--- src/rtl/lut_seq_ctrl.sv ---
// lut_seq_ctrl: steps a LUT-driven datapath through N_ITER iterations.
// Each iteration takes a digit pair from the selector, forwards it to the
// lut_decoder, waits LUT_LAT cycles for the decoder result and then pulses
// dp_upd so the datapath consumes it. The operation can be aborted, frozen
// with enable, or abandoned with the synchronous reset.
module lut_seq_ctrl #(
  parameter int LOG2N   = 6,
  parameter int N_ITER  = 56,
  parameter int LUT_LAT = 1
) (
  input  logic             clk,
  input  logic             srst,
  input  logic             enable,
  input  logic             start,
  input  logic             abort,
  input  logic             cfg_mode,
  input  logic [1:0]       cfg_format,
  input  logic             dp_d_valid,
  input  logic [1:0]       dp_d_x_n,
  input  logic [1:0]       dp_d_y_n,
  output logic             dp_d_ready,
  output logic             lut_mode,
  output logic [1:0]       lut_format,
  output logic [LOG2N-1:0] lut_n,
  output logic [1:0]       lut_d_x_n,
  output logic [1:0]       lut_d_y_n,
  output logic             dp_upd,
  output logic             busy,
  output logic             done
);

  localparam logic [2:0] S_IDLE   = 3'd0;
  localparam logic [2:0] S_ISSUE  = 3'd1;
  localparam logic [2:0] S_WAIT   = 3'd2;
  localparam logic [2:0] S_UPDATE = 3'd3;
  localparam logic [2:0] S_DONE   = 3'd4;

  // The wait counter is loaded with LUT_LAT (at most 7) and counts down to 0.
  localparam logic [2:0]       LAT_INIT = 3'(LUT_LAT);
  localparam logic [LOG2N-1:0] LAST_N   = LOG2N'(N_ITER - 1);

  logic [2:0]       r_state;
  logic [2:0]       r_waitCnt;
  logic             r_mode;
  logic [1:0]       r_format;
  logic [LOG2N-1:0] r_lutN;
  logic [1:0]       r_dx;
  logic [1:0]       r_dy;

  logic w_inIssue;
  logic w_inWait;
  logic w_inUpdate;
  logic w_inDone;

  assign w_inIssue  = (r_state == S_ISSUE);
  assign w_inWait   = (r_state == S_WAIT);
  assign w_inUpdate = (r_state == S_UPDATE);
  assign w_inDone   = (r_state == S_DONE);

  // Handshake and pulses are qualified by enable so a frozen cycle never
  // repeats a pulse; an abort in UPDATE suppresses the update it cancels.
  assign dp_d_ready = enable && w_inIssue;
  assign dp_upd     = enable && w_inUpdate && !abort;
  assign done       = enable && w_inDone;
  assign busy       = w_inIssue || w_inWait || w_inUpdate;

  assign lut_mode   = r_mode;
  assign lut_format = r_format;
  assign lut_n      = r_lutN;
  assign lut_d_x_n  = r_dx;
  assign lut_d_y_n  = r_dy;

  // Sequencer state, wait counter and the registered lut_decoder inputs;
  // reset wins over everything, then enable freezes all state.
  always_ff @(posedge clk) begin
    if (srst) begin
      r_state   <= S_IDLE;
      r_waitCnt <= 3'd0;
      r_mode    <= 1'b0;
      r_format  <= 2'b00;
      r_lutN    <= '0;
      r_dx      <= 2'b00;
      r_dy      <= 2'b00;
    end else if (enable) begin
      case (r_state)
        S_IDLE: begin
          if (start && !abort) begin
            r_mode   <= cfg_mode;
            r_format <= cfg_format;
            r_lutN   <= '0;
            r_state  <= S_ISSUE;
          end
        end
        S_ISSUE: begin
          if (abort) begin
            r_state <= S_IDLE;
          end else if (dp_d_valid) begin
            r_dx      <= dp_d_x_n;
            r_dy      <= dp_d_y_n;
            r_waitCnt <= LAT_INIT;
            r_state   <= S_WAIT;
          end
        end
        S_WAIT: begin
          if (abort) begin
            r_waitCnt <= 3'd0;
            r_state   <= S_IDLE;
          end else begin
            r_waitCnt <= r_waitCnt - 3'd1;
            if (r_waitCnt == 3'd1) begin
              r_state <= S_UPDATE;
            end
          end
        end
        S_UPDATE: begin
          if (abort) begin
            r_state <= S_IDLE;
          end else if (r_lutN == LAST_N) begin
            r_state <= S_DONE;
          end else begin
            r_lutN  <= r_lutN + LOG2N'(1);
            r_state <= S_ISSUE;
          end
        end
        S_DONE: begin
          r_state <= S_IDLE;
        end
        default: begin
          r_state <= S_IDLE;
        end
      endcase
    end
  end

endmodule
--- config.mk ---
export PLATFORM = asap7
export DESIGN_NAME = lut_seq_ctrl
export DESIGN_NICKNAME = d
export VERILOG_FILES = /design/src/rtl/lut_seq_ctrl.sv
export SDC_FILE = /design/constraint.sdc
export NUM_CORES = 1
export LEC_CHECK = 0
export ABC_CLOCK_PERIOD_IN_PS = 590
export BUFFER_PORTS_ARGS = -buffer_cell BUFx3_ASAP7_75t_R
export CAP_MARGIN = 20
export CORE_UTILIZATION = 30
export CORNER = TC
export CTS_BUF_LIST = BUFx2_ASAP7_75t_R BUFx4_ASAP7_75t_R BUFx8_ASAP7_75t_R
export CTS_CLUSTER_SIZE = 12
export DETAILED_ROUTE_END_ITERATION = 12
export PLACE_DENSITY_LB_ADDON = 0.12
export SLEW_MARGIN = 20
export SYNTH_ARGS = -nofsm -noshare
export SYNTH_HDL_FRONTEND = slang
export SYNTH_SLANG_ARGS = --single-unit
--- constraint.sdc ---
# times in ps, capacitances in fF
create_clock -name clk -period 590 [get_ports clk]
set_input_delay 59 -clock clk [delete_from_list [all_inputs] [get_ports clk]]
set_output_delay 59 -clock clk [all_outputs]
set_load 0.5 [all_outputs]
==> metrics.md, run 1 <==
| Metric | Value |
|---|---|
| CORE AREA | `~54 um^2` |
| Chip Width | `9.52 um` |
| Clock Tree Buf Depth | `2` |
| Num CTS Buffers | `3` |
| Startpoint Class | `flip-flop` |
| Pin count of the biggest net entering global routing | `16` |
| Worst Min Path Start | `srst` |
| Synth cell count leaders | `INVx1 (24), DFFHQNx1 (19), NAND2x1 (13)` |
| RSZ-0062 raised after global routing | `false` |
| Vias | `1352` |
| Pleak | `18.9 nW` |
| CTS tree | `done` |
| Hold path cells | `2` |
| Sequential area share after synthesis | `32.6%` |
| DRC Markers | `0` |
| Antenna Violating Nets Remaining | `0` |
| Max FO, Critical Path | `8` |
| M4 global-route usage | `2.20%` |
| DR WL/cell | `1.62 um` |
| Worst R2R Start | `r_state[1]$_SDFFE_PP0P_` |
| Yosys top cell by area | `DFFHQNx1` |
| Worst skew pair latency | `46 ps` |
| Library cells used by synthesis | `33` |
| Placer congestion estimate | `just under 0.5` |
| Relative slew margins | `67.9%` |
| Resized Gates After CTS | `0` |
| Setup TNS | `0 ps` |
| Hold endpoint | `lut_n[4]$_SDFFE_PP0P_` |
| Max_cap viols | `0` |
| R2r setup slk | `around 300 ps` |
| Final #Nets | `around 180` |
| Post-Route WL | `354 um` |
| Required time worst endpoint | `531 ps` |
| Yosys warning total | `1` |
| Setup Viol. Count Final | `0` |
| #FFs+latches synth | `19` |
| Number of buffers inserted by post-CTS setup repair | `0` |
| # IOs | `30` |
| Layout area overhead | `22.2%` |
| Initial drt markers | `18` |
| Die span in y | `9.52 um` |
| HPWL Detailed | `274 um` |
| Syn Std Cell Area | `17.0 um^2` |
| Final Skew | `3.19 ps` |
| Hold slack | `34.0 ps` |
| Synth top area cells | `DFFHQNx1 (33%), OA211x2 (8.2%), NAND2x1 (6.7%), INVx1 (6.2%), OA21x2 (3.6%)` |
| Synth top area share | `32.6%` |
| Share of layout cells above drive strength 1 | `a little under two fifths` |
| Syn_nets | `151` |
| Reg-to-Reg End | `lut_n[5]$_SDFFE_PP0P_` |
| Root buf cell | `BUFx2` |
| First-pass GRT wire length | `between 500 and 600 um` |
| Worst vdd rail ir drop | `0.810 mV` |
| Worst-Margin Slew | `103 ps` |
| Grt peak-use layer | `M2` |
| Number of port buffers | `29` |
| Hold violation total from the final report | `0` |
| GR Overflow Total | `0` |
| Fin. max-slew vios | `0` |
| Async set-or-reset flop fraction in the synthesized netlist | `0%` |
| Syn avg cell area | `between 0.1 and 0.15 um^2` |
| Worst-path clk slew | `35 ps` |
| Fin crit share | `53.0%` |
| Most common cell in the synthesized netlist | `INVx1` |
| # diodes | `0` |
| Critical Path End Type | `output port` |
| H-tree depth | `1` |
| Initial Util | `between 30 and 40%` |
| M3 usage | `8.44%` |
| WP data arrival | `253 ps` |
| Vias in the first global route | `1238` |
| Vias per cell | `6.17` |
| Status | `finished clean` |
| Hold crit path type | `input port to flip-flop` |
| Reg2reg path depth | `5` |
| Global Route Usage Sum | `approximately 4.9%` |
| Drt pass-1 iters | `3` |
| Gate Count Post-Synth | `138` |
| Full die area | `90.6 um^2` |
| Min Tclk post-route | `roughly 310 ps` |
| Post-CTS Hold Buffers | `0` |
| FP Rows | `27` |
| Pwr/cell area | `4010 nW/um^2` |
| Clk sinks | `19` |
| Post-synth top flop | `DFFHQNx1` |
| GRT M2 Usage | `~11%` |
| CP Class | `flip-flop to output port` |
| Max Clk Rate | `about 3200 MHz` |
## cell type report
cell class | instances | area [um^2]
Fill cell | 275 | 33.6
Multi-Input combinational cell | 87 | 9.58
Sequential cell | 19 | 5.54
Timing Repair Buffer | 29 | 2.54
Tap cell | 54 | 1.57
Inverter | 26 | 1.21
Clock buffer | 4 | 0.292
## sequential cells by signal, summed over array words and instances, names as in the netlist
signal,cells
lut_format,2
lut_n,6
lut_d_x_n,2
lut_d_y_n,2
lut_mode,1
r_state,3
r_waitCnt,3
## report_power, final
part | internal (W) | switching [W]
combinational | 0.0000102 | 0.0000109
sequential | 0.0000402 | 0.00000255
clock | 0.00000694 | 0.0000124
## cells by family (layout without fill, tap and decap cells)
family / Yosys count / count (layout) / synth area share, %
and+or+nand+nor: 49 / 49 / 29.0
AOI/OAI and AO/OA: 38 / 38 / 27.5
buffers and inverters: 32 / 59 / 10.9
DFF: 19 / 19 / 32.6
## cell usage in the layout (no fill, tap or decap), types with 2 or more instances in the layout
master    instances
AND3x1            5
OR3x1             7
OR2x2             4
AOI211x1          3
OAI22x1           2
AND4x1            4
AOI21x1           3
BUFx3            29
INVx1            24
OR5x1             4
OA21x2            6
OA211x2          12
NAND2x1          13
NOR2x1            3
BUFx2             4
AO21x1            6
DFFHQNx1         19
AND5x1            2
OR4x1             3
## per-layer routing
layer	wire length, um	part of all wire, %	vias to the layer above
M5	12	3.4	0
M3	151	43	87
M2	148	42	710
M1	-	-	543
M6	0	0	0
M7	0	0	-
M4	41	12	12
## per-stage QoR
stage	instance area, um^2	power [W]	utilization, %	instances	setup WS (ps)
final	20.7	0.0000831	38.2	219	278
after global routing	20.7	0.0000859	38.2	219	266
after CTS	20.7	0.0000836	38.2	219	277
after detailed placement	20.4	0.0000654	37.6	215	304
after global placement	20.4	0.0000654	37.6	215	309
after floorplan	17.0	0.0000610	-	138	345
## worst max-delay path: stages, from the launching register on
cell      delay, ps
DFFHQNx1         99
INVx5            18
OR3x1            51
NOR2x1           18
BUFx3            18
## worst max path at each step
stage | start | endpoint | slack [ps] | depth (start not counted)
global placement | r_state[1]$_SDFFE_PP0P_ | lut_n[5]$_SDFFE_PP0P_ | 309 | 5
finish | r_state[2]$_SDFFE_PP0P_ | dp_upd | 278 | 4
global route | r_state[2]$_SDFFE_PP0P_ | dp_upd | 266 | 4
CTS | r_state[2]$_SDFFE_PP0P_ | dp_upd | 277 | 4
detailed placement | r_state[1]$_SDFFE_PP0P_ | lut_n[5]$_SDFFE_PP0P_ | 304 | 5
floorplan | lut_n[0]$_SDFFE_PP0P_ | lut_n[4]$_SDFFE_PP0P_ | 345 | 5
(Power assumes the default switching activity.)
==> run 2: changes to the inputs <==
--- a/config.mk
+++ b/config.mk
@@ -5,7 +5,8 @@
 export SDC_FILE = /design/constraint.sdc
 export NUM_CORES = 1
 export LEC_CHECK = 0
-export ABC_CLOCK_PERIOD_IN_PS = 590
+export ABC_AREA = 1
+export ABC_CLOCK_PERIOD_IN_PS = 275
 export BUFFER_PORTS_ARGS = -buffer_cell BUFx3_ASAP7_75t_R
 export CAP_MARGIN = 20
 export CORE_UTILIZATION = 30
==> constraint.sdc (replaced) <==
# times in ps, capacitances in fF
create_clock -name clk -period 275 [get_ports clk]
set_input_delay 27.5 -clock clk [delete_from_list [all_inputs] [get_ports clk]]
set_output_delay 27.5 -clock clk [all_outputs]
set_load 0.5 [all_outputs]
==> run 2 against run 1 <==
Against the previous run:
- sequential share of layout area fell by 3.4 points
- non-clock buffer count up 5
- global-route usage grew 0.29 points
- die area increased by 9.7%
- synthesized cell count up 15%
- largest cell class unchanged
==> metrics.md, run 2 <==
| Metric | Value |
|---|---|
| Synth top area share | `29.1%` |
| Syn avg cell area | `0.120 um^2` |
| Syn_nets | `172` |
| Num CTS Buffers | `3` |
| Resized Gates After CTS | `0` |
| FP Rows | `29` |
| GRT M2 Usage | `11.0%` |
| Syn Std Cell Area | `19.1 um^2` |
| Worst vdd rail ir drop | `between 1.5 and 2 mV` |
| Synth cell count leaders | `NAND2x1 (22), DFFHQNx1 (19), INVx1 (19), NOR2x1 (19)` |
| Largest register FFs | `6` |
| Commonest non-fill, non-tap cell in the layout | `BUFx3` |
| Post-synth top flop | `DFFHQNx1` |
| Placer congestion estimate | `0.554` |
| CTS tree | `done` |
| Worst R2R Start | `lut_n[1]$_SDFFE_PP0P_` |
| # IOs | `30` |
| Yosys top cell by area | `DFFHQNx1` |
| Initial drt markers | `1` |
| Setup TNS | `0 ps` |
| Vias | `1406` |
| Worst Min Path Start | `srst` |
| Hold crit path type | `input port to flip-flop` |
| # diodes | `0` |
| Fin crit share | `96.8%` |
| GR Overflow Total | `0` |
| Pleak | `22.0 nW` |
| DR WL/cell | `1.53 um` |
| Max incr delay on CP | `roughly 78 ps` |
| Antenna Violating Nets Remaining | `0` |
| Final #Nets | `209` |
| Initial Util | `30.7%` |
| Number of port buffers | `29` |
| Final Skew | `3.29 ps` |
| R2r setup slk | `24 ps` |
| Max Clk Rate | `3760 MHz` |
| Worst-path clk slew | `about 34 ps` |
| Synth top area cells | `DFFHQNx1 (29%), NAND2x1 (10%), NOR2x1 (8.7%), AOI21x1 (8.0%), OAI21x1 (8.0%)` |
| DRC Markers | `0` |
| HPWL Detailed | `324 um` |
| Worst-Margin Slew | `67.8 ps` |
| Final Core Density | `38.3%` |
| Pwr/cell area | `8560 nW/um^2` |
| CP dominant cell by count | `BUFx3` |
| Async set-or-reset flop fraction in the synthesized netlist | `0%` |
| RSZ-0062 raised after global routing | `false` |
| Die span in y | `9.97 um` |
| Clk sinks | `19` |
| Relative slew margins | `between 70% and 80%` |
| Pre-CTS setup slack | `21.8 ps` |
| Clock Tree Buf Depth | `2` |
| Post-CTS Hold Buffers | `0` |
| Startpoint Class | `flip-flop` |
| Max_cap viols | `0` |
| Post-Route WL | `386 um` |
| Chip Width | `9.97 um` |
| CORE AREA | `62.2 um^2` |
| Min Tclk post-route | `266 ps` |
| CP cell instances | `BUFx3 -> NAND3x2 -> BUFx3 -> NOR2x1 -> BUFx3` |
| Drt pass-1 iters | `2` |
| Commonest non-fill, non-tap cells in the layout | `BUFx3 (34), NAND2x1 (22), INVx1 (19), NOR2x1 (19), DFFHQNx1 (18)` |
| M3 usage | `10.4%` |
| Max FO, Critical Path | `5` |
| Most common cell in the synthesized netlist | `NAND2x1` |
| Critical Path End Type | `output port` |
| H-tree depth | `1` |
| Seq. cell area | `5.55 um^2` |
| #FFs+latches synth | `19` |
| Hold violation total from the final report | `0` |
| First-pass GRT wire length | `643 um` |
| WP data arrival | `239 ps` |
| Final WS setup | `about 8.9 ps` |
| Required time worst endpoint | `248 ps` |
| Gate Count Post-Synth | `159` |
| Sequential area share after synthesis | `between 20% and 30%` |
| Worst skew pair latency | `46 ps` |
| WP buf/inv | `3` |
| Fin. max-slew vios | `0` |
| Number of buffers inserted by post-CTS setup repair | `0` |
| CP Class | `flip-flop to output port` |
| Yosys warning total | `1` |
| Grt peak-use layer | `M2` |
| Setup Viol. Count Final | `0` |
| Vias in the first global route | `1405` |
| Filler cells | `334` |
| Area of the multi-input gates | `12.0 um^2` |
| Global Route Usage Sum | `just over 5%` |
| CP Launch Point | `r_state[2]$_SDFFE_PP0P_` |
| Slowest stage cell, crit path | `DFFHQNx1` |
| Root buf cell | `BUFx2` |
| Share of layout cells above drive strength 1 | `34.9%` |
| Status | `finished clean` |
| M4 global-route usage | `1.48%` |
| Pin count of the biggest net entering global routing | `12` |
| Vias per cell | `5.56` |
| Full die area | `99.5 um^2` |
| Pwr Total | `0.000204 W` |
| Layout area overhead | `24.9%` |
| Library cells used by synthesis | `23` |
| Cell family with most CP delay | `buffers and inverters` |
[run 2: through the flow]
stage	instances	cell area, um^2	hold WS [ps]
6_report	253	23.8	2.82
5_1_grt	253	23.8	1.36
4_1_cts	253	23.8	1.35
3_3_place_gp	249	23.5	57.7
2_1_floorplan	159	19.1	46.6
3_5_place_dp	249	23.5	58.7
[run 2: kinds of logic (layout without fill, tap and decap cells)]
family / Yosys count / in the layout / share of synthesized area [%]
XOR/XNOR: 2 / 2 / 1.68
flip-flops: 19 / 19 / 29.1
buffers and inverters: 28 / 64 / 7.95
AND/OR/NAND/NOR: 67 / 67 / 36.4
AO/OA/AOI/OAI: 43 / 43 / 24.9
[run 2: per-layer routing]
layer | wire length, um | vias up
M4 | 22 | 16
M5 | 15 | 0
M7 | 0 | -
M3 | 186 | 54
M1 | - | 585
M6 | 0 | 0
M2 | 161 | 751
[run 2: path summary, 6_finish.rpt]
check,end,depth (start not counted)
setup / recovery,dp_upd,5
hold / removal,lut_n[4]$_SDFFE_PP0P_,2
setup reg to reg,lut_n[5]$_SDFFE_PP0P_,6
hold reg to reg,r_waitCnt[2]$_SDFFE_PP0P_,2
[run 2: where the power goes]
group          internal [W]  switching, W
Sequential        0.0000882    0.00000483
Combinational     0.0000281     0.0000423
Clock             0.0000149     0.0000256
Total              0.000131     0.0000727
[run 2: area by class of cell]
| class | instances | share of cell area, % |
|---|---|---|
| tap | 58 | 7.10 |
| inverter | 26 | 5.45 |
| clock buffer | 4 | 1.22 |
| timing repair buffer | 34 | 12.5 |
| multi-input combinational | 112 | 50.4 |
| sequential | 19 | 23.3 |
==> run 3: changes to the inputs <==
--- a/config.mk
+++ b/config.mk
@@ -6,10 +6,10 @@
 export NUM_CORES = 1
 export LEC_CHECK = 0
 export ABC_AREA = 1
-export ABC_CLOCK_PERIOD_IN_PS = 275
+export ABC_CLOCK_PERIOD_IN_PS = 308
 export BUFFER_PORTS_ARGS = -buffer_cell BUFx3_ASAP7_75t_R
 export CAP_MARGIN = 20
-export CORE_UTILIZATION = 30
+export CORE_UTILIZATION = 45
 export CORNER = TC
 export CTS_BUF_LIST = BUFx2_ASAP7_75t_R BUFx4_ASAP7_75t_R BUFx8_ASAP7_75t_R
 export CTS_CLUSTER_SIZE = 12
==> constraint.sdc (replaced) <==
# times in ps, capacitances in fF
create_clock -name clk -period 308 [get_ports clk]
set_input_delay 30.8 -clock clk [delete_from_list [all_inputs] [get_ports clk]]
set_output_delay 30.8 -clock clk [all_outputs]
set_load 0.5 [all_outputs]
==> run 3 against run 2 <==
Against the previous run:
- register-to-register slack improved by 9 ps
- via count shrank 4.3%
- clock-buffer cell count did not move
- sequential power down 10%
- critical path depth up 2
- flip-flop and latch count did not move
- first-iteration DRC count grew to 4.0 times the previous value
- critical endpoint is now lut_n[5]$_SDFFE_PP0P_
- highest routed layer unchanged
==> metrics.md, run 3 (same netlist as run 2, synthesis figures left out) <==
| Metric | Value |
|---|---|
| Antenna Violating Nets Remaining | `0` |
| # IOs | `30` |
| Max_cap viols | `0` |
| Worst-Margin Slew | `88.0 ps` |
| Worst vdd rail ir drop | `2.44 mV` |
| Post-Route WL | `roughly 340 um` |
| Gate power share | `roughly a third` |
| Clk sinks | `19` |
| Reg2reg path depth | `7` |
| Worst skew pair latency | `47 ps` |
| Pwr/cell area | `7810 nW/um^2` |
| RSZ-0062 raised after global routing | `false` |
| Full die area | `72.4 um^2` |
| Seq pwr share | `46.6%` |
| Post-CTS Hold Buffers | `0` |
| FP Rows | `23` |
| Post-route cell area | `23.0 um^2` |
| Clock Tree Buf Depth | `2` |
| Clock power frac | `20.2%` |
| Status | `finished clean` |
| Number of port buffers | `29` |
| H-tree depth | `1` |
| Commonest non-fill, non-tap cells in the layout | `BUFx3 (29), NAND2x1 (22), INVx1 (19), NOR2x1 (19), DFFHQNx1 (19)` |
| Min Tclk post-route | `275 ps` |
| Initial Util | `between 40% and 50%` |
| HPWL Detailed | `274 um` |
| Startpoint Class | `flip-flop` |
| Drt pass-1 iters | `2` |
| Setup Viol. Count Final | `0` |
| Hold slack | `roughly 2.9 ps` |
| Cell Count, Final, Fillers Out | `236` |
| DR WL/cell | `~1.4 um` |
| Final #Nets | `approximately 200` |
| Final Core Density | `57.2%` |
| Global Route Usage Sum | `6.36%` |
| Largest register FFs | `6` |
| Fin crit share | `89.1%` |
| Vias per cell | `5.70` |
| Vias | `around 1300` |
| Root buf cell | `BUFx2` |
| CP Capture Point | `lut_n[5]$_SDFFE_PP0P_` |
| Placed Cells | `232` |
| Resized Gates After CTS | `0` |
| Initial drt markers | `4` |
| Hold violation total from the final report | `0` |
| Commonest non-fill, non-tap cell in the layout | `BUFx3` |
| CTS tree | `done` |
| Hold crit path type | `input port to flip-flop` |
| Share of layout cells above drive strength 1 | `32.6%` |
| Die span in y | `8.51 um` |
| Num CTS Buffers | `3` |
| Fin. max-slew vios | `0` |
| Worst R2R Start | `r_state[2]$_SDFFE_PP0P_` |
| Setup TNS | `0 ps` |
| Filler cells | `241` |
| CP Launch Point | `r_state[2]$_SDFFE_PP0P_` |
| Vias in the first global route | `1315` |
| CP Class | `flip-flop to flip-flop` |
| Number of buffers inserted by post-CTS setup repair | `0` |
| Max FO, Critical Path | `6` |
| R2r setup slk | `33 ps` |
| Reg-to-Reg End | `lut_n[5]$_SDFFE_PP0P_` |
| Critical Path End Type | `flip-flop` |
| GR Overflow Total | `0` |
| First-pass GRT wire length | `571 um` |
| Layout area overhead | `20.7%` |
| Relative slew margins | `72.5%` |
| Sw Pwr | `~0.000064 W` |
| WP data arrival | `309 ps` |
| Pin count of the biggest net entering global routing | `12` |
| Max Clk Rate | `3640 MHz` |
| Placer congestion estimate | `0.496` |
| Pleak | `21.0 nW` |
| P_int | `0.000116 W` |
| Final Skew | `3.93 ps` |
| DRC Markers | `0` |
| CORE AREA | `around 40 um^2` |
| Worst-path clk slew | `around 34 ps` |
| Chip Width | `between 8 and 9 um` |
| Required time worst endpoint | `343 ps` |
| Switch share | `35.7%` |
| Placed Instance Area | `22.7 um^2` |
| # diodes | `0` |
## run 3: cell count changes in the layout (fill, tap and decap cells not counted), sizes merged
cell,before,now
BUF,38,33
## run 3: final cells by class
| class | count | area, um^2 | area share (%) |
|---|---|---|---|
| Sequential cell | 19 | 5.54 | 24.1 |
| Inverter | 26 | 1.30 | 5.64 |
| Timing Repair Buffer | 29 | 2.54 | 11.0 |
| Clock buffer | 4 | 0.292 | 1.27 |
| Multi-Input combinational cell | 112 | 12.0 | 52.2 |
| Tap cell | 46 | 1.34 | 5.83 |
## run 3: per-layer routing
layer / vias to the layer above / track usage (%) / routed length, um
M7: - / 0 / 0
M6: 0 / 0 / 0
M5: 0 / 3.19 / 21
M4: 18 / 1.97 / 27
M3: 62 / 11.4 / 148
M2: 691 / 14.7 / 140
M1: 575 / - / -
## run 3: worst min-delay path by stage
stage	end	startpoint	cells past startpoint
after CTS	r_waitCnt[0]$_SDFFE_PP0P_	srst	2
final	r_waitCnt[0]$_SDFFE_PP0P_	srst	2
after floorplan	lut_d_x_n[0]$_SDFFE_PP0P_	dp_d_x_n[0]	1
after global routing	r_waitCnt[1]$_SDFFE_PP0P_	srst	2
after global placement	r_waitCnt[0]$_SDFFE_PP0P_	srst	2
after detailed placement	r_waitCnt[0]$_SDFFE_PP0P_	srst	2
## run 3: per-stage QoR
| step | total power, W | worst slack (ps) |
|---|---|---|
| finish | 0.000180 | 33.4 |
| global route | 0.000186 | 22.1 |
| CTS | 0.000181 | 33.7 |
| detailed placement | 0.000147 | 35.8 |
| global placement | 0.000147 | 40.7 |
| floorplan | 0.000135 | 53.1 |
## run 3: power by group through the flow
stage / Clock, W / Combinational [W] / Sequential (W)
6_report: 0.0000363 / 0.0000597 / 0.0000837
5_1_grt: 0.0000396 / 0.0000629 / 0.0000838
4_1_cts: 0.0000370 / 0.0000602 / 0.0000837
3_5_place_dp: 0 / 0.0000600 / 0.0000870
3_3_place_gp: 0 / 0.0000597 / 0.0000869
2_1_floorplan: 0 / 0.0000500 / 0.0000850
## run 3: critical path, stage by stage (launching register included)
cell,delay (ps)
DFFHQNx1,89
INVx4,25
NOR3x1,27
NAND3x1,34
INVx2,27
NOR2x2,27
AOI21x1,18
NOR2x2,12
